Note: the PDK is modified. The flow below ran on IHP SG13G2 with a modified .lib file, in which the cells' delays, pin capacitances and power were randomly rescaled. The results are therefore not those of the original IHP SG13G2. The other PDK files (.lef, .gds, wire RC) are unchanged.

[src/rtl/hazard_ctrl_unit.sv]
// Hazard controller for the 5-stage RV32 pipeline: M/W operand forwarding, load-use stall,
// branch flush, a single-entry scoreboard for the multi-cycle MDU, an optional
// no-forwarding interlock mode and saturating stall/flush performance counters.
module hazard_ctrl_unit #(
  parameter int unsigned REG_AW      = 5,
  parameter int unsigned MDU_LATENCY = 4,
  parameter int unsigned FWD_EN      = 1,
  parameter int unsigned CNT_W       = 16
) (
  input  logic              clk,
  input  logic              rst_n,
  input  logic [REG_AW-1:0] Rs1_D,
  input  logic [REG_AW-1:0] Rs2_D,
  input  logic              MduOpD,
  input  logic [REG_AW-1:0] Rs1_E,
  input  logic [REG_AW-1:0] Rs2_E,
  input  logic [REG_AW-1:0] RD_E,
  input  logic              RegWriteE,
  input  logic              MemReadE,
  input  logic              PCSrcE,
  input  logic              MduStartE,
  input  logic [REG_AW-1:0] RD_M,
  input  logic              RegWriteM,
  input  logic [REG_AW-1:0] RD_W,
  input  logic              RegWriteW,
  output logic [1:0]        ForwardAE,
  output logic [1:0]        ForwardBE,
  output logic              StallF,
  output logic              StallD,
  output logic              FlushD,
  output logic              FlushE,
  output logic              MduBusy,
  output logic              MduDone,
  output logic [CNT_W-1:0]  StallCnt,
  output logic [CNT_W-1:0]  FlushCnt
);

  localparam int unsigned MduCntW = $clog2(MDU_LATENCY);
  localparam logic [MduCntW-1:0] MduLoad = MduCntW'(MDU_LATENCY - 1);
  localparam logic [CNT_W-1:0] CntMax = '1;

  typedef enum logic [0:0] {StIdle, StBusy} mdu_state_e;

  mdu_state_e        state_q, state_d;
  logic [MduCntW-1:0] cnt_q, cnt_d;
  logic [REG_AW-1:0] pend_rd_q, pend_rd_d;
  logic [CNT_W-1:0]  stall_cnt_q, stall_cnt_d;
  logic [CNT_W-1:0]  flush_cnt_q, flush_cnt_d;

  logic busy, done;
  logic lw_stall, il_stall, md_stall, stall;

  // Forward select for one E operand; M has priority over W, x0 never forwards.
  function automatic logic [1:0] fwd_sel(input logic [REG_AW-1:0] rs,
                                         input logic [REG_AW-1:0] rd_m, input logic we_m,
                                         input logic [REG_AW-1:0] rd_w, input logic we_w);
    logic [1:0] sel;
    sel = 2'b00;
    if (we_m && rd_m != '0 && rd_m == rs) begin
      sel = 2'b10;
    end else if (we_w && rd_w != '0 && rd_w == rs) begin
      sel = 2'b01;
    end
    return sel;
  endfunction

  // True when a nonzero D source is written by any in-flight E/M/W instruction.
  function automatic logic raw_hit(input logic [REG_AW-1:0] rs,
                                   input logic [REG_AW-1:0] rd_e, input logic we_e,
                                   input logic [REG_AW-1:0] rd_m, input logic we_m,
                                   input logic [REG_AW-1:0] rd_w, input logic we_w);
    return (rs != '0) && ((we_e && rs == rd_e) || (we_m && rs == rd_m) ||
                          (we_w && rs == rd_w));
  endfunction

  // MDU scoreboard next state: one outstanding op, counted down to its W-port cycle.
  always_comb begin
    state_d   = state_q;
    cnt_d     = cnt_q;
    pend_rd_d = pend_rd_q;
    busy      = 1'b0;
    done      = 1'b0;
    unique case (state_q)
      StIdle: begin
        if (MduStartE) begin
          state_d   = StBusy;
          cnt_d     = MduLoad;
          pend_rd_d = RD_E;
        end
      end
      StBusy: begin
        busy = 1'b1;
        if (cnt_q == '0) begin
          done    = 1'b1;
          state_d = StIdle;
        end else begin
          cnt_d = cnt_q - MduCntW'(1);
        end
      end
      default: state_d = StIdle;
    endcase
  end

  // Hazard detection and pipeline control; everything held low while in reset.
  always_comb begin
    ForwardAE = 2'b00;
    ForwardBE = 2'b00;
    lw_stall  = 1'b0;
    il_stall  = 1'b0;
    md_stall  = 1'b0;
    stall     = 1'b0;
    StallF    = 1'b0;
    StallD    = 1'b0;
    FlushD    = 1'b0;
    FlushE    = 1'b0;
    MduBusy   = 1'b0;
    MduDone   = 1'b0;
    if (rst_n) begin
      if (FWD_EN != 0) begin
        ForwardAE = fwd_sel(Rs1_E, RD_M, RegWriteM, RD_W, RegWriteW);
        ForwardBE = fwd_sel(Rs2_E, RD_M, RegWriteM, RD_W, RegWriteW);
      end else begin
        il_stall = raw_hit(Rs1_D, RD_E, RegWriteE, RD_M, RegWriteM, RD_W, RegWriteW) ||
                   raw_hit(Rs2_D, RD_E, RegWriteE, RD_M, RegWriteM, RD_W, RegWriteW);
      end
      lw_stall = MemReadE && RD_E != '0 && (RD_E == Rs1_D || RD_E == Rs2_D);
      md_stall = busy && ((pend_rd_q != '0 && (pend_rd_q == Rs1_D || pend_rd_q == Rs2_D)) ||
                          MduOpD);
      // A taken branch squashes the D instruction, so stalling it is pointless.
      stall   = (lw_stall || il_stall || md_stall) && !PCSrcE;
      StallF  = stall;
      StallD  = stall;
      FlushD  = PCSrcE;
      FlushE  = stall || PCSrcE;
      MduBusy = busy;
      MduDone = done;
    end
  end

  // Saturating performance counter next values.
  always_comb begin
    stall_cnt_d = stall_cnt_q;
    flush_cnt_d = flush_cnt_q;
    if (StallD && stall_cnt_q != CntMax) stall_cnt_d = stall_cnt_q + CNT_W'(1);
    if (FlushD && flush_cnt_q != CntMax) flush_cnt_d = flush_cnt_q + CNT_W'(1);
  end

  // State registers with synchronous active-low reset.
  always_ff @(posedge clk) begin
    if (!rst_n) begin
      state_q     <= StIdle;
      cnt_q       <= '0;
      pend_rd_q   <= '0;
      stall_cnt_q <= '0;
      flush_cnt_q <= '0;
    end else begin
      state_q     <= state_d;
      cnt_q       <= cnt_d;
      pend_rd_q   <= pend_rd_d;
      stall_cnt_q <= stall_cnt_d;
      flush_cnt_q <= flush_cnt_d;
    end
  end

  assign StallCnt = stall_cnt_q;
  assign FlushCnt = flush_cnt_q;

endmodule

[config.mk]
export PLATFORM = ihp-sg13g2
export DESIGN_NAME = hazard_ctrl_unit
export DESIGN_NICKNAME = d
export VERILOG_FILES = /design/src/rtl/hazard_ctrl_unit.sv
export SDC_FILE = /design/constraint.sdc
export NUM_CORES = 1
export LEC_CHECK = 0
export BUFFER_PORTS_ARGS = -buffer_cell sg13g2_buf_2
export CELL_PAD_IN_SITES_DETAIL_PLACEMENT = 0
export CELL_PAD_IN_SITES_GLOBAL_PLACEMENT = 1
export CORE_MARGIN = 17
export CORE_UTILIZATION = 38
export CTS_BUF_LIST = sg13g2_buf_2
export CTS_CLUSTER_DIAMETER = 200
export CTS_CLUSTER_SIZE = 4
export DETAILED_ROUTE_END_ITERATION = 10
export LIB_FILES = /design/modified/sg13g2_stdcell_typ_1p20V_25C.lib
export MAX_ROUTING_LAYER = Metal4
export PLACE_DENSITY_LB_ADDON = 0.1
export SLEW_MARGIN = 15
export SYNTH_ARGS = -nofsm -noshare
export SYNTH_HDL_FRONTEND = slang
export SYNTH_SLANG_ARGS = --single-unit
[constraint.sdc]
create_clock -name clk -period 1.1 [get_ports clk]
set_input_delay 0.055 -clock clk [delete_from_list [all_inputs] [get_ports clk]]
set_output_delay 0.055 -clock clk [all_outputs]
set_load 0.1 [all_outputs]
[ihp-sg13g2_excerpts/config.mk]
# Some lines of ihp-sg13g2/config.mk
# The design's config.mk overrides what is set with ?=.
export DONT_USE_CELLS += \
sg13g2_lgcp_1 \
sg13g2_sighold \
sg13g2_slgcp_1 \
sg13g2_dfrbp_2
export IO_PLACER_V ?= Metal2
export IO_PLACER_H ?= Metal3
export MIN_ROUTING_LAYER    ?= Metal2
export MAX_ROUTING_LAYER    ?= Metal5
[ihp-sg13g2_excerpts/tech.lef]
# Some lines of ihp-sg13g2/lef/sg13g2_tech.lef
LAYER Metal2
  TYPE ROUTING ;
  DIRECTION VERTICAL ;
  PITCH 0.48 ;
  WIDTH 0.20 ;
END Metal2
LAYER Metal3
  TYPE ROUTING ;
  DIRECTION HORIZONTAL ;
  PITCH 0.42 ;
  WIDTH 0.20 ;
END Metal3
LAYER Metal4
  TYPE ROUTING ;
  DIRECTION VERTICAL ;
  PITCH 0.48 ;
  WIDTH 0.20 ;
END Metal4
LAYER Metal5
  TYPE ROUTING ;
  DIRECTION HORIZONTAL ;
  PITCH 0.42 ;
  WIDTH 0.20 ;
END Metal5
# Some lines of ihp-sg13g2/lef/sg13g2_stdcell.lef
SITE CoreSite
  CLASS CORE ;
  SIZE 0.48 BY 3.78 ;
END CoreSite
[ihp-sg13g2_excerpts/setRC.tcl]
# Some lines of ihp-sg13g2/setRC.tcl
# kohm/um and pF/um, for estimates until the routed wires are extracted.
set_layer_rc -layer Metal2 -resistance 2.53519E-03 -capacitance 1.69121E-04
set_layer_rc -layer Metal3 -resistance 1.54329E-03 -capacitance 1.82832E-04
set_layer_rc -layer Metal4 -resistance 6.31424E-04 -capacitance 1.66454E-04
set_layer_rc -layer Metal5 -resistance 6.84051E-04 -capacitance 8.57431E-05
set_wire_rc -signal -resistance 2.07259E-03 -capacitance 1.73072E-04
set_wire_rc -clock -resistance 2.48603E-03 -capacitance 1.44812E-04
[ihp-sg13g2_excerpts/modified/cells.lib]
/* modified .lib (not the original values) */
/* Excerpt of the modified library that the flow read. It holds, for a selection of cell families,
   the type with the most instances after synthesis (run 1). It also covers part of the worst setup
   path after synthesis (run 1). Delay tables are given for some arcs of that path, cut to the rows
   and columns near its slews and loads. Of an arc's conditions, only those that set its delay on
   the path are kept. The other tables are samples, cut to their first index points. Everything else
   is left out. */
/* /design/modified/sg13g2_stdcell_typ_1p20V_25C.lib (modified) */
library (sg13g2_stdcell_typ_1p20V_25C) {
  delay_model : table_lookup;
  capacitive_load_unit (1,pf);
  leakage_power_unit : "1pW";
  time_unit : "1ns";
  voltage_unit : "1V";
  input_threshold_pct_fall : 50;
  input_threshold_pct_rise : 50;
  nom_voltage : 1.2;
  output_threshold_pct_fall : 50;
  output_threshold_pct_rise : 50;
  slew_lower_threshold_pct_fall : 20;
  slew_lower_threshold_pct_rise : 20;
  slew_upper_threshold_pct_fall : 80;
  slew_upper_threshold_pct_rise : 80;
  power_lut_template (POWER_7x7ds1) {
    variable_1 : input_transition_time;
    variable_2 : total_output_net_capacitance;
  }
  lu_table_template (TIMING_DELAY_7x7ds1) {
    variable_1 : input_net_transition;
    variable_2 : total_output_net_capacitance;
  }
  power_lut_template (passive_POWER_7x1ds1) {
    variable_1 : input_transition_time;
  }
  cell (sg13g2_a21oi_1) {
    area : 9.072;
    cell_leakage_power : 188.887;
    pin (Y) {
      direction : "output";
      function : "!((A1*A2)+B1)";
      max_capacitance : 0.3;
      internal_power () {
        related_pin : "B1";
        rise_power (POWER_7x7ds1) {
          index_1 ("0.0186, 0.0966");
          index_2 ("0.001, 0.0234, 0.039");
          values ( \
            "0.00291031, 0.00349098, 0.00343741", \
            "0.00283317, 0.00316801, 0.00323034" \
          );
        }
      }
    }
    pin (A1) {
      direction : "input";
      capacitance : 0.00352629;
    }
    pin (A2) {
      direction : "input";
      capacitance : 0.0035679;
    }
    pin (B1) {
      direction : "input";
      capacitance : 0.0033676;
    }
  }
  cell (sg13g2_a221oi_1) {
    area : 14.5152;
    pin (Y) {
      direction : "output";
      function : "!((A1*A2)+(B1*B2)+C1)";
      max_capacitance : 0.3;
      timing () {
        related_pin : "C1";
        timing_sense : negative_unate;
        timing_type : combinational;
        when : "(!A1 * !A2 * B1 * !B2)";
        cell_rise (TIMING_DELAY_7x7ds1) {
          index_1 ("0.0186, 0.0966");
          index_2 ("0.001, 0.0234, 0.039");
          values ( \
            "0.0474516, 0.17775, 0.266524", \
            "0.0696021, 0.20294, 0.292102" \
          );
        }
      }
    }
    pin (A1) {
      direction : "input";
      capacitance : 0.00347086;
    }
    pin (A2) {
      direction : "input";
      capacitance : 0.00351289;
    }
    pin (B1) {
      direction : "input";
      capacitance : 0.0034217;
    }
    pin (B2) {
      direction : "input";
      capacitance : 0.00353409;
    }
    pin (C1) {
      direction : "input";
      capacitance : 0.0033414;
    }
  }
  cell (sg13g2_and2_1) {
    area : 9.072;
    cell_leakage_power : 227.056;
    pin (X) {
      direction : "output";
      function : "(A*B)";
      max_capacitance : 0.3;
      timing () {
        related_pin : "A";
        timing_sense : positive_unate;
        timing_type : combinational;
        cell_rise (TIMING_DELAY_7x7ds1) {
          index_1 ("0.0186, 0.0966, 0.174");
          index_2 ("0.001, 0.0234");
          values ( \
            "0.0543639, 0.110767", \
            "0.0807595, 0.137961", \
            "0.098081, 0.15596" \
          );
        }
      }
    }
    pin (A) {
      direction : "input";
      capacitance : 0.00312735;
    }
    pin (B) {
      direction : "input";
      capacitance : 0.00311943;
    }
  }
  cell (sg13g2_buf_1) {
    area : 7.2576;
    cell_leakage_power : 195.261;
    pin (X) {
      direction : "output";
      function : "A";
      max_capacitance : 0.3;
      timing () {
        related_pin : "A";
        timing_sense : positive_unate;
        timing_type : combinational;
        cell_rise (TIMING_DELAY_7x7ds1) {
          index_1 ("0.6408, 1.263");
          index_2 ("0.0648, 0.108");
          values ( \
            "0.385455, 0.512216", \
            "0.454901, 0.581834" \
          );
        }
      }
    }
    pin (A) {
      direction : "input";
      capacitance : 0.00224076;
    }
  }
  cell (sg13g2_dfrbpq_1) {
    area : 48.9888;
    cell_leakage_power : 541.147;
    pin (Q) {
      direction : "output";
      function : "IQ";
      max_capacitance : 0.3;
      timing () {
        related_pin : "CLK";
        timing_sense : non_unate;
        timing_type : rising_edge;
        cell_fall (TIMING_DELAY_7x7ds1) {
          index_1 ("0.0186, 0.0966");
          index_2 ("0.001, 0.0234");
          values ( \
            "0.168171, 0.227939", \
            "0.209164, 0.26907" \
          );
        }
      }
    }
    pin (CLK) {
      direction : "input";
      capacitance : 0.00307434;
      internal_power () {
        rise_power (passive_POWER_7x1ds1) {
          index_1 ("0.0186, 0.0966");
          values ( \
            "0.0144713, 0.0139653" \
          );
        }
      }
    }
    pin (D) {
      direction : "input";
      capacitance : 0.00157578;
    }
    pin (RESET_B) {
      direction : "input";
      capacitance : 0.00564619;
    }
    ff (IQ,IQN) {
      clear : "RESET_B'";
      clocked_on : "CLK";
      next_state : "D";
    }
  }
  cell (sg13g2_inv_1) {
    area : 5.4432;
    cell_leakage_power : 78.124;
    pin (Y) {
      direction : "output";
      function : "!(A)";
      max_capacitance : 0.3;
      timing () {
        related_pin : "A";
        timing_sense : negative_unate;
        timing_type : combinational;
        cell_rise (TIMING_DELAY_7x7ds1) {
          index_1 ("0.0186, 0.0966");
          index_2 ("0.001, 0.0234");
          values ( \
            "0.0170687, 0.0704644", \
            "0.0330617, 0.105725" \
          );
        }
      }
    }
    pin (A) {
      direction : "input";
      capacitance : 0.0028101;
    }
  }
  cell (sg13g2_mux2_1) {
    area : 18.144;
    cell_leakage_power : 421.24;
    pin (X) {
      direction : "output";
      function : "(!S*A0)+(S*A1)";
      max_capacitance : 0.3;
      timing () {
        related_pin : "A0";
        timing_sense : positive_unate;
        timing_type : combinational;
        cell_rise (TIMING_DELAY_7x7ds1) {
          index_1 ("0.0186, 0.0966, 0.174");
          index_2 ("0.001, 0.0234");
          values ( \
            "0.0676534, 0.128128", \
            "0.0980647, 0.158824", \
            "0.118759, 0.180283" \
          );
        }
      }
    }
    pin (A0) {
      direction : "input";
      capacitance : 0.00255811;
    }
    pin (A1) {
      direction : "input";
      capacitance : 0.00265384;
    }
    pin (S) {
      direction : "input";
      capacitance : 0.00464629;
    }
  }
  cell (sg13g2_nand2_1) {
    area : 7.2576;
    cell_leakage_power : 93.4324;
    pin (Y) {
      direction : "output";
      function : "!(A*B)";
      max_capacitance : 0.3;
      timing () {
        related_pin : "A";
        timing_sense : negative_unate;
        timing_type : combinational;
        cell_rise (TIMING_DELAY_7x7ds1) {
          index_1 ("0.0186, 0.0966");
          index_2 ("0.001, 0.0234, 0.039");
          values ( \
            "0.0127221, 0.0486418, 0.0728538", \
            "0.0244751, 0.0725273, 0.097603" \
          );
        }
      }
    }
    pin (A) {
      direction : "input";
      capacitance : 0.00239532;
    }
    pin (B) {
      direction : "input";
      capacitance : 0.00247184;
    }
  }
  cell (sg13g2_nor2_1) {
    area : 7.2576;
    cell_leakage_power : 155.067;
    pin (Y) {
      direction : "output";
      function : "!(A+B)";
      max_capacitance : 0.3;
    }
    pin (A) {
      direction : "input";
      capacitance : 0.00249336;
    }
    pin (B) {
      direction : "input";
      capacitance : 0.00239363;
    }
  }
  cell (sg13g2_nor2_2) {
    area : 10.8864;
    pin (Y) {
      direction : "output";
      function : "!(A+B)";
      max_capacitance : 0.3;
      timing () {
        related_pin : "B";
        timing_sense : negative_unate;
        timing_type : combinational;
        cell_fall (TIMING_DELAY_7x7ds1) {
          index_1 ("0.0186, 0.0966");
          index_2 ("0.001, 0.0234");
          values ( \
            "0.0130397, 0.0314229", \
            "0.025498, 0.0574529" \
          );
        }
      }
    }
    pin (A) {
      direction : "input";
      capacitance : 0.00475872;
    }
    pin (B) {
      direction : "input";
      capacitance : 0.00459554;
    }
  }
  cell (sg13g2_o21ai_1) {
    area : 9.072;
    cell_leakage_power : 140.57;
    pin (Y) {
      direction : "output";
      function : "!((A1+A2)*B1)";
      max_capacitance : 0.3;
      timing () {
        related_pin : "A1";
        timing_sense : negative_unate;
        timing_type : combinational;
        cell_rise (TIMING_DELAY_7x7ds1) {
          index_1 ("0.0186, 0.0966");
          index_2 ("0.001, 0.0234, 0.039");
          values ( \
            "0.0414417, 0.138649, 0.20521", \
            "0.0591159, 0.15874, 0.225477" \
          );
        }
      }
    }
    pin (A1) {
      direction : "input";
      capacitance : 0.00397843;
    }
    pin (A2) {
      direction : "input";
      capacitance : 0.00394191;
    }
    pin (B1) {
      direction : "input";
      capacitance : 0.00378736;
    }
  }
  cell (sg13g2_or3_1) {
    area : 12.7008;
    cell_leakage_power : 168.254;
    pin (X) {
      direction : "output";
      function : "(A+B+C)";
      max_capacitance : 0.3;
      timing () {
        related_pin : "A";
        timing_sense : positive_unate;
        timing_type : combinational;
        cell_rise (TIMING_DELAY_7x7ds1) {
          index_1 ("0.0186, 0.0966, 0.174");
          index_2 ("0.001, 0.0234, 0.039");
          values ( \
            "0.0387338, 0.0793182, 0.105544", \
            "0.0632652, 0.104086, 0.130288", \
            "0.0799434, 0.12142, 0.147599" \
          );
        }
      }
    }
    pin (A) {
      direction : "input";
      capacitance : 0.00262017;
    }
    pin (B) {
      direction : "input";
      capacitance : 0.00255291;
    }
    pin (C) {
      direction : "input";
      capacitance : 0.00242711;
    }
  }
  cell (sg13g2_tiehi) {
    area : 7.2576;
    cell_leakage_power : 99.293;
    pin (L_HI) {
      direction : "output";
      function : "1";
    }
  }
  cell (sg13g2_xor2_1) {
    area : 14.5152;
    cell_leakage_power : 192.21;
    pin (X) {
      direction : "output";
      function : "(A^B)";
      max_capacitance : 0.3;
      timing () {
        related_pin : "A";
        timing_sense : positive_unate;
        timing_type : combinational;
        when : "!B";
        cell_fall (TIMING_DELAY_7x7ds1) {
          index_1 ("0.0186, 0.0966, 0.174");
          index_2 ("0.001, 0.0234, 0.039");
          values ( \
            "0.0885335, 0.150682, 0.18645", \
            "0.117748, 0.18092, 0.216866", \
            "0.137383, 0.202306, 0.238499" \
          );
        }
      }
      internal_power () {
        related_pin : "B";
        rise_power (POWER_7x7ds1) {
          index_1 ("0.0186, 0.0966, 0.174");
          index_2 ("0.001, 0.0234, 0.039");
          values ( \
            "0.00979645, 0.00921921, 0.00892078", \
            "0.00883572, 0.00875919, 0.00856638", \
            "0.00862114, 0.00865034, 0.00850884" \
          );
        }
      }
    }
    pin (A) {
      direction : "input";
      capacitance : 0.00476857;
    }
    pin (B) {
      direction : "input";
      capacitance : 0.00426256;
    }
  }
}
Results with the modified .lib:
* Yosys cells after proc, flatten, opt, wreduce, memory -nomap -nowiden *
Index checks and enable logic that the tools add are counted.

storage, ports and cells
  memories kept = 0
  bits of input ports = 44
  bits in latches = 0
  ROM bits = 0
  bits in registers = 40
  memory bits (writable) = 0

operators by class
  add/subtract/negate cells = 3
  bitwise gates (word level) = 1
  multiply operators = 0
  muxes and demuxes = 20
  reductions and logical operators = 26
  eq/ne operators = 12
  div/mod/pow operators = 0
  shift-type cells = 0
  order comparisons = 0

operators with widths
  cell                                               count
  == test 5 bit                                      8
  adder 16 x 1 -> 16 bit (second input constant)     2
  != test 16 bit (second input constant)             2
  nonzero test 5 bit                                 4
  logical AND 1 bit                                  13
  two-way mux 1 bit                                  12
  two-way mux 2 bit                                  6
  logical OR 1 bit                                   5
  != test 2 bit (second input constant)              2
  case mux 2 bit (2 select lines)                    1
  AND reduction 2 bit                                2
  logical NOT 2 bit                                  1
  case mux 1 bit (2 select lines)                    1
  subtractor 2 x 1 -> 2 bit (second input constant)  1
  logical NOT 1 bit                                  1
  NOT 1 bit                                          1

* Depth between registers and ports, before layout *
Gate-level depths: netlist (run 1).

  word-level depth = 9
  depth in mapped cells = 8
  mapped depth without buffers = 7

* Least setup slack after synthesis (run 1) *
OpenSTA, ideal clock, no wires.

  path kind = reg2out
  start = register pend_rd_q[0]
  end = output port StallF
  slack = -648 ps
  buffers on the path = 1
  data required time = 1045 ps
  stages on the path, launching flop included = 8
  arrival = 1693 ps
  path through = dfrbpq_1 > xor2_1 > a221oi_1 > a221oi_1 > nor2_1 > nor2_2 > nor3_1 > buf_1

on the way
  longest elaborated chain between the ends = 8
  elaborated cells on any way between the ends = 10

ends and longest elaborated chain
  what                    RTL line  text
  from (decl)             46        logic [REG_AW-1:0] pend_rd_q, pend_rd_d;
  from (signal assigned)  159       pend_rd_q <= pend_rd_d;
  == test 5 bit           127       md_stall = busy && ((pend_rd_q != '0 && (pend_rd_q == Rs1_D || pend_rd_q == Rs2_D)) ||
  logical OR 1 bit        127
  logical AND 1 bit (*)   127
  logical OR 1 bit (*)    127
  logical AND 1 bit (*)   127
  logical OR 1 bit (*)    130       stall = (lw_stall || il_stall || md_stall) && !PCSrcE;
  logical AND 1 bit (*)   130
  two-way mux 1 bit (*)   -
  to (decl)               28        output logic StallF,

Every way passes the cells marked *; elsewhere a longest branch is shown, timed or not.

* Worst setup path in the final report (run 1) *
  start = register pend_rd_q[1]
  end = output port StallD

on the way
  longest elaborated chain between the ends = 8
  elaborated cells on any way between the ends = 10

ends and longest elaborated chain
  what                   RTL line  text
  == test 5 bit          127
  logical OR 1 bit       127
  logical AND 1 bit (*)  127
  logical OR 1 bit (*)   127
  logical AND 1 bit (*)  127
  logical OR 1 bit (*)   130
  logical AND 1 bit (*)  130
  two-way mux 1 bit (*)  118       if (rst_n) begin
  to (decl)              29        output logic StallD,

Marked as above.

* The excerpt's cells in the synthesized netlist (run 1) *
instances and area
  library cell                   count  area (µm²)
  dfrbpq_1                       40     1959.6
  xor2_1                         38     551.6
  a21oi_1                        24     217.7
  nand2_1                        22     159.7
  o21ai_1                        21     190.5
  nor2_1                         21     152.4
  inv_1                          14     76.2
  and2_1                         10     90.7
  or3_1                          8      101.6
  buf_1                          6      43.5
  a221oi_1                       4      58.1
  mux2_1                         2      36.3
  nor2_2                         2      21.8
  tiehi                          1      7.3
  types not in the excerpt (17)  85     972.5
  all cells                      298    4639.4

* Worst setup path after synthesis (run 1), arc by arc *
OpenSTA, ideal clock, no wires.

start of the path
  path kind = reg2out
  launch clock arrival = 0.0000 ns

arc by arc
  library cell  timing arc  transitions   slew at the input (ns)  fanout  output load (pF)  arc delay (ns)  arrival at the output (ns)
  dfrbpq_1      CLK -> Q    rise -> fall  0.0000                  4       0.0165            0.1996          0.1996
  xor2_1        A -> X      fall -> fall  0.0641                  1       0.0032            0.1119          0.3115
  a221oi_1      C1 -> Y     fall -> rise  0.0474                  1       0.0036            0.0707          0.3822
  a221oi_1      A2 -> Y     rise -> fall  0.0890                  2       0.0070            0.0880          0.4702
  nor2_1        B -> Y      fall -> rise  0.0720                  1       0.0047            0.0492          0.5194
  nor2_2        B -> Y      rise -> fall  0.0442                  7       0.0190            0.0355          0.5548
  nor3_1        C -> Y      fall -> rise  0.0289                  2       0.1023            0.6267          1.1816
  buf_1         A -> X      rise -> rise  0.8407                  1       0.1000            0.5111          1.6926

end of the path
  arrival = 1.6926 ns
  data required time = 1.0450 ns
  slack = -0.6476 ns

Results with the modified .lib:
==> results of run 1 <==
state kept, by name (all words and copies together), names as in the netlist:
register and count:
FlushCnt 16, StallCnt 16, pend_rd_q 5, cnt_q 2, state_q 1
metal layers:
metal | routed length, um | GRT usage, % | up-vias | part of all wire (%)
Metal5 | 0 | - | - | 0
Metal4 | 41 | 0 | 0 | 0.41
Metal3 | 4162 | 10.13 | 10 | 42
Metal2 | 5708 | 17.51 | 1019 | 58
Metal1 | - | - | 1340 | -
final timing paths:
| check | endpoint | slack [ns] | from | cells past startpoint |
|---|---|---|---|---|
| min | FlushCnt[12]$_SDFFE_PN0P_ | 0.01 | rst_n | 3 |
| max | StallD | -0.21 | pend_rd_q[1]$_SDFFE_PN0P_ | 7 |
| max reg2reg | StallCnt[0]$_SDFFE_PN0P_ | -0.11 | pend_rd_q[1]$_SDFFE_PN0P_ | 9 |
| min reg2reg | FlushCnt[10]$_SDFFE_PN0P_ | 0.30 | FlushCnt[10]$_SDFFE_PN0P_ | 1 |
power by group:
group	internal, mW	switching (mW)
combinational	0.213	0.245
clock	0.213	0.359
sequential	2.61	0.0179
through the flow:
| step | setup slack (ns) | TNS [ns] | hold WS, ns | cell area, um2 | power (mW) |
|---|---|---|---|---|---|
| after CTS | -0.2269 | -2.023 | 0.01286 | 6370 | 3.683 |
| after detailed placement | -0.04455 | -0.3496 | 0.2395 | 6049 | 3.108 |
| after floorplan | -0.1051 | -0.2300 | 0.1387 | 5031 | 2.954 |
| after global placement | -0.01094 | -0.04306 | 0.2349 | 6049 | 3.104 |
| after global routing | -0.3278 | -3.726 | 0.008419 | 6383 | 3.779 |
| final | -0.2054 | -1.991 | 0.01278 | 6383 | 3.655 |
layout by cell type, fill, tap and decap left out:
cell and count:
a21oi_1 19, a21oi_2 5, a221oi_1 4, a22oi_1 1
and2_1 10, and3_1 1, and4_1 3, buf_1 21
buf_16 5, buf_2 97, buf_8 2, dfrbpq_1 7
dfrbpq_2 33, dlygate4sd3_1 7, inv_1 14, inv_2 1
mux2_1 2, nand2_1 22, nand2b_1 8, nand3_1 19
nand3b_1 2, nand4_1 4, nor2_1 21, nor2_2 2
nor2b_1 2, nor3_1 9, nor3_2 3, nor4_1 5
nor4_2 5, o21ai_1 21, or2_1 4, or3_1 8
or3_2 1, or4_1 5, tiehi 40, xnor2_1 10
xor2_1 38
layout make-up:
cell class              instances  area, um2
inverters                      15      83.46
repair buffers                118       1294
multi-input cells             234       2569
flip-flops and latches         40       2019
clock buffers                  14      127.0
fillers                       696       5251
tie cells                      40      290.3
synthesized netlist by cell type (all sizes together):
library cell	count
nor2b	2
or3	9
and2	10
nand3b	2
xor2	38
mux2	2
and4	3
dfrbpq	40
nor4	10
o21ai	21
xnor2	10
nor2	23
and3	1
nor3	12
tiehi	1
a221oi	4
or4	5
a22oi	1
nand2	22
inv	15
nand2b	8
or2	4
a21oi	24
buf	8
nand3	19
nand4	4
cell families (layout without fill, tap and decap cells):
family	count (synthesis)	count (layout)	share of synthesized area, %
AOI/OAI and AO/OA	50	50	10.28
xor gates and xnor gates	48	48	15.02
buffers and inverters	23	147	3.754
DFF	40	40	42.24
other	1	40	0.1564
muxes	2	2	0.7822
and+or+nand+nor	134	134	27.77
critical path, delay by kind of cell, from the launching register on:
kind | cells | cell delay, ns
AND/OR/NAND/NOR | 4 | 0.35
flip-flops | 1 | 0.25
XOR/XNOR | 1 | 0.11
AO/OA/AOI/OAI | 1 | 0.10
buffers and inverters | 1 | 0.15
what timing repair did:
action | CTS | global route
setup buffers | 5 | 0
pin swaps | 14 | 4
hold buffers | 7 | 0
hold endpoints to repair | 9 | 0
endpoints found under the setup margin | 17 | 19
gates resized for setup | 10 | 3
==> impl_metrics.toml, run 1 <==
[clock_tree]
cts_max_level = 3
clk_pin_slew_worst_paths_ns = 0.08
cts_tree = "built"
clkLatencyLatePin_ns = 0.28
cts_made_buffers = 9
cts.sinks = 40
cts_buffer_depth = 2
root_buffer = "buf_2"

[global_route]
grt_pass1_vias = 2664
gr-usage-all-layers_pct = 9.304
overflow = 0
grt_antenna_before_repair = 0
grt_pass1_wl_um = 15930
grt_max_degree = 9

[floorplan]
die_y_um = 144.5
coreArea_um2 = 11630
placementRows = 28
start_util_pct = 39.88
die_w_um = 144.5
io_pins = 86
nWellTaps = 0
dieArea_um2 = 20880

[worst_setup_path]
endpoint_kind = "primary output"
cpPeakStageDelay_ns = 0.25
worstSetupPathType = "flip-flop to primary output"
crit_slowest_cell = "dfrbpq_2"
crit_arrival_ns = 1.25
path_max_fanout = 5
cp-start-kind = "flip-flop"
worstPathRequired_ns = 1.04
path_cells = "xor2_1, nor3_1, a221oi_1, nor2_1, nor2_2, nor3_2, buf_16"

[yosys]
ys_warn_count = 1
synth.avg_cell_area_um2 = 15.57
synthCells = 298
synth.yosys.seq_area_share_pct = 42.24
synth_seq_cells = 40
syn_area_um2 = 4639
synthTopCellsByArea = "dfrbpq_1, xor2_1, a21oi_1, o21ai_1, nand3_1"
synth_top_area_cell = "dfrbpq_1"
synth_top_area_share_pct = 42.24
yosysUniqueCellTypes = 31

[routing]
drcViolationCount = 0
wl_per_cell_um = 21.50
first_pass_iters = 4
viasPerCell = 5.139
via_count = 2369
drtIter0Drc = 137
drt_wl_total_um = 9912
ant_nets = 0

[placed_design]
port_buffers = 84
gp_congestion = 0.6243
dp.cells = 435
hpwl_um = 7847

[hold_path]
hold_class = "primary input to flip-flop"

[run]
max_cap_violations = 0

[timing]
drv_fanout = 0
finalWorstSetupSlack_ns = -0.2054
final.period_utilization_pct = 118.7
fin_worst_skew_ns = 0.01144
maxSlewHeadroom_pct = 90.45
hold_viol = 0
worst_slew_pin_slew_ns = 0.2394
setup_violations = 19
max_freq_mhz = 766.0
period_minus_slack_ns = 1.305
drv_slew = 0
grt_setup_unrepaired = "true"

[power_and_ir_drop]
powerDensity_nw_per_um2 = 572.6
ir_worst_vdd_mv = 7.879
leakage_nw = 587.7

[layout]
final_cells = 461
final_util_pct = 54.87
antenna_cells = 0
drive_gt1_share_pct = 33.41
syn_to_final_growth_pct = 37.58
nNetsFinal = 502

[outcome]
violations = "setup timing"
status = "finished, violations left"
Note: power is estimated with default switching activity, not from simulation.
==> run 2, diff against run 1 <==
- CORE_MARGIN: 17 -> 30
- TNS_END_PERCENT: not set -> 20
Results with the modified .lib:
==> run 2 against run 1 <==
  * The run still ends with setup timing unresolved
  * Flip-flop and latch count stayed put
  * Sequential power barely moved
  * Critical path depth unchanged
  * Register-to-register slack better by 0.03 ns
  * Fmax up 4.3%
  * Cell count up 2.2%
  * Total power is 0.73% higher
  * Utilization decreased by 1.9 points
  * Clock power up 6.6%
  * Setup slack improved by 0.054 ns
  * Critical endpoint unchanged
==> impl_metrics.toml, run 2 (synthesis gave the netlist of run 1 again) <==
[routing]
topRoutingLayerUsed = "Metal4"
via_count = 2442
viasPerCell = 5.185
first_pass_iters = 4
wl_per_cell_um = 23.52
drt_wl_total_um = 11080
drcViolationCount = 0
drtIter0Drc = 94
dr_wl_metal4_um = 62
dr_wl_metal3_um = 5270
metal2_length_um = 5745
ant_nets = 0

[layout]
multi_input_area_um2 = 2547
regArea_um2 = 1998
layout_common_cells = "buf_2, tiehi, xor2_1"
fillCellCount = 732
syn_to_final_growth_pct = 37.54
nNetsFinal = 510
antenna_cells = 0
final_common_cell = "buf_2"
final_cells = 471
final_util_pct = 52.96
drive_gt1_share_pct = 30.15
design_area_um2 = 6381

[power_and_ir_drop]
leakage_nw = 630.7
powerDensity_nw_per_um2 = 576.9
ir_worst_vdd_mv = 6.889

[placed_design]
placed_area_um2 = 6031
dp.cells = 443
port_buffers = 84
hpwl_um = 9106
gp_congestion = 0.6639
pre_cts_ws_ns = -0.02232

[timing]
drv_fanout = 0
max_freq_mhz = 799.2
hold_viol = 0
period_minus_slack_ns = 1.251
maxSlewHeadroom_pct = 90.55
drv_slew = 0
worst_slew_pin_slew_ns = 0.2369
grt_setup_unrepaired = "true"
setup_violations = 18
fin_worst_skew_ns = 0.008627
final.period_utilization_pct = 113.8
tns_ns = -1.176
finalWorstSetupSlack_ns = -0.1513

[outcome]
status = "finished, violations left"
violations = "setup timing"

[floorplan]
io_pins = 86
placementRows = 29
nWellTaps = 0
dieArea_um2 = 29070
start_util_pct = 38.50
die_y_um = 170.5
coreArea_um2 = 12050
die_w_um = 170.5

[clock_tree]
clkLatencyLatePin_ns = 0.28
cts_made_buffers = 9
cts_tree = "built"
clk_pin_slew_worst_paths_ns = 0.08
root_buffer = "buf_2"
cts.sinks = 40
cts_buffer_depth = 2
cts_max_level = 3

[worst_setup_path]
reg2reg_slack_ns = -0.08
crit_slowest_cell = "dfrbpq_2"
cp-start-kind = "flip-flop"
crit_top_cell = "a221oi_1"
path_cells = "or2_1, a221oi_1, a221oi_1, nor2_1, nor2_2, nor3_2, buf_16"
cpPeakStageDelay_ns = 0.25
path_max_fanout = 5
worstSetupPathType = "flip-flop to primary output"
worstPathRequired_ns = 1.04
endpoint_kind = "primary output"
crit_arrival_ns = 1.20

[global_route]
overflow = 0
grt_pass1_vias = 2708
grt_pass1_wl_um = 17220
grt_antenna_before_repair = 0
gr-usage-all-layers_pct = 7.301
grt_max_degree = 9

[hold_path]
hold_class = "primary input to flip-flop"

[run]
max_cap_violations = 0
==> run 2: area by class of cell <==
| cell class | count | share of cell area, % |
|---|---|---|
| Inverter | 15 | 1.308 |
| Timing Repair Buffer | 126 | 20.64 |
| Tie cell | 40 | 4.549 |
| Clock buffer | 16 | 2.275 |
| Sequential cell | 40 | 31.31 |
| Multi-Input combinational cell | 234 | 39.92 |
==> run 2: where the power goes <==
group	switching, mW	internal (mW)
registers	0.0182	2.60
clock network	0.367	0.242
logic	0.243	0.206
==> run 2: metal layers <==
layer,global-route usage (%),vias to the layer above
Metal4,0,0
Metal3,8.965,18
Metal2,12.46,1060
Metal1,-,1364
Metal5,-,-
==> run 2: metrics by stage <==
step           power, mW  hold slack, ns
2_1_floorplan      2.950          0.1387
3_3_place_gp       3.094          0.2391
3_5_place_dp       3.100          0.2411
4_1_cts            3.703         0.03692
5_1_grt            3.788         0.01384
6_report           3.681         0.03765
==> run 2: worst paths after layout <==
kind | start | endpoint | depth (start not counted)
hold reg to reg | StallCnt[3]$_SDFFE_PN0P_ | StallCnt[3]$_SDFFE_PN0P_ | 2
hold / removal | PCSrcE | StallCnt[15]$_SDFFE_PN0P_ | 3
setup / recovery | pend_rd_q[1]$_SDFFE_PN0P_ | StallD | 7
setup reg to reg | pend_rd_q[1]$_SDFFE_PN0P_ | StallCnt[14]$_SDFFE_PN0P_ | 9
==> run 2: timing repair <==
action,4_1_cts,5_1_grt
endpoints found under the hold margin,8,0
setup endpoints to repair,17,20
setup buffers,4,0
resized for setup,9,5
gates cloned,0,0
pin swaps,15,3
hold buffers,8,0
==> run 2: worst max-delay path: cells and delay by family, from the launching register on <==
family | cells | cell delay (ns)
buffers and inverters | 1 | 0.15
DFF | 1 | 0.25
and+or+nand+nor | 4 | 0.32
AOI/OAI and AO/OA | 2 | 0.20
==> run 3, diff against run 2 <==
- CELL_PAD_IN_SITES_DETAIL_PLACEMENT: 0 -> not set
- CELL_PAD_IN_SITES_GLOBAL_PLACEMENT: 1 -> not set
- CORE_UTILIZATION: 38 -> 49
- PLACE_DENSITY: not set -> 0.8
- PLACE_DENSITY_LB_ADDON: 0.1 -> not set
Results with the modified .lib:
==> run 3 against run 2 <==
  * The run still ends with setup timing unresolved
  * Total power increased by 0.12%
  * Sequential share of layout area increased by 0.24 points
  * Setup slack got worse by 0.062 ns
  * Critical path depth unchanged
  * Sequential power about the same
  * Clock-buffer cell count unchanged
  * Non-clock buffer count decreased by 7
  * Via count increased by 5.8%
==> impl_metrics.toml, run 3 (synthesis gave the netlist of run 1 again) <==
[worst_setup_path]
path_max_fanout = 4
worstPathRequired_ns = 1.04
cp_top_family = "simple AND/OR/NAND/NOR gates"
path_cells = "xor2_1, a221oi_1, a221oi_1, nor2_1, nor2_2, nor3_2, buf_16"
endpoint_kind = "primary output"
cp-start-kind = "flip-flop"
crit_arrival_ns = 1.26
crit_slowest_cell = "dfrbpq_2"
r2r-start = "pend_rd_q[0]$_SDFFE_PN0P_"
reg2reg_slack_ns = -0.13
reg2reg_to = "StallCnt[3]$_SDFFE_PN0P_"
path_buf_inv = 1
cpPeakStageDelay_ns = 0.24
rr_worst_depth = 9
worstSetupPathType = "flip-flop to primary output"
crit_top_cell = "a221oi_1"

[floorplan]
dieArea_um2 = 24740
nWellTaps = 0
die_w_um = 157.3
start_util_pct = 50.63
die_y_um = 157.3
io_pins = 86
coreArea_um2 = 9163
placementRows = 25

[clock_tree]
cts_buffer_depth = 2
cts_max_level = 3
root_buffer = "buf_2"
cts_made_buffers = 9
clk_pin_slew_worst_paths_ns = 0.08
cts.sinks = 40
clkLatencyLatePin_ns = 0.28
cts_tree = "built"

[hold_path]
min_to = "StallCnt[15]$_SDFFE_PN0P_"
hold_class = "primary input to flip-flop"
hold-path-cell-count = 3
min_from = "PCSrcE"

[timing]
final.period_utilization_pct = 119.4
worst_slew_pin_slew_ns = 0.2465
setup_violations = 19
fin_worst_skew_ns = 0.01183
period_minus_slack_ns = 1.313
hold_ws_ns = 0.03729
maxSlewHeadroom_pct = 90.17
drv_slew = 0
drv_fanout = 0
max_freq_mhz = 761.5
tns_ns = -2.309
grt_setup_unrepaired = "true"
hold_viol = 0
finalWorstSetupSlack_ns = -0.2132

[routing]
wl_per_cell_um = 25.13
drcViolationCount = 0
ant_nets = 0
drtIter0Drc = 110
via_count = 2584
first_pass_iters = 4
viasPerCell = 5.569
drt_wl_total_um = 11660

[global_route]
overflow = 0
gr-usage-all-layers_pct = 8.714
grt_pass1_vias = 2581
grt_pass1_wl_um = 17140
grt_antenna_before_repair = 0
grt_max_degree = 9

[placed_design]
pre_cts_ws_ns = -0.03694
hpwl_um = 9364
placed_area_um2 = 5953
gp_congestion = 0.6733
port_buffers = 84

[run]
max_cap_violations = 0

[power_and_ir_drop]
ir_worst_vdd_mv = 6.641
powerDensity_nw_per_um2 = 582.1
leakage_nw = 345.3

[layout]
layout_common_cells = "buf_2, tiehi, xor2_1"
nNetsFinal = 503
syn_to_final_growth_pct = 36.49
drive_gt1_share_pct = 30.39
final_common_cell = "buf_2"
design_area_um2 = 6332
antenna_cells = 0

[outcome]
status = "finished, violations left"
violations = "setup timing"
[run 3: where the power goes]
part | internal [mW] | switching, mW | total (mW)
Sequential | 2.61 | 0.0192 | 2.62
Clock | 0.242 | 0.357 | 0.600
Combinational | 0.209 | 0.252 | 0.462
[run 3: final cells by class]
cell class	instances	area, um2
Sequential cell	40	1998
Inverter	15	85.28
Fill cell	460	2830
Tie cell	40	290.3
Clock buffer	16	145.2
Timing Repair Buffer	119	1272
Multi-Input combinational cell	234	2542
[run 3: per-layer routing]
metal	up-vias	GRT usage (%)	routed length, um
Metal5	-	-	0
Metal2	1161	16.32	6299
Metal4	0	0	307
Metal3	70	9.570	5053
Metal1	1353	-	-
[run 3: how the worst max path moves through the flow]
stage                     slack, ns  depth (start not counted)                   endpoint                       from
final                         -0.21                          7                     StallD  pend_rd_q[0]$_SDFFE_PN0P_
after global routing          -0.30                          7                     StallD  pend_rd_q[0]$_SDFFE_PN0P_
after CTS                     -0.22                          7                     StallD  pend_rd_q[0]$_SDFFE_PN0P_
after detailed placement      -0.04                          7  StallCnt[13]$_SDFFE_PN0P_  pend_rd_q[3]$_SDFFE_PN0P_
after global placement         0.02                          9   StallCnt[8]$_SDFFE_PN0P_                    RD_E[0]
after floorplan               -0.16                          4               ForwardBE[0]                      rst_n
[run 3: timing repair]
action / 4_1_cts / 5_1_grt
hold buffers: 8 / 0
cloned: 0 / 0
setup endpoints to repair: 17 / 23
setup buffers: 3 / 5
hold endpoints to repair: 9 / 0
gates resized for setup: 10 / 7
pin swaps: 13 / 14
[run 3: stage by stage]
| step | instances | util (%) | power (mW) |
|---|---|---|---|
| 6_report | 464 | 69.11 | 3.686 |
| 5_1_grt | 464 | 69.11 | 3.785 |
| 4_1_cts | 460 | 68.46 | 3.690 |
| 3_5_place_dp | 433 | 64.97 | 3.098 |
| 3_3_place_gp | 433 | 64.97 | 3.085 |
| 2_1_floorplan | 337 | - | 2.950 |
[run 3: tightest hold or removal path: stages]
cell and delay, ns:
buf_2 0.12, or4_1 0.08, a21oi_1 0.04
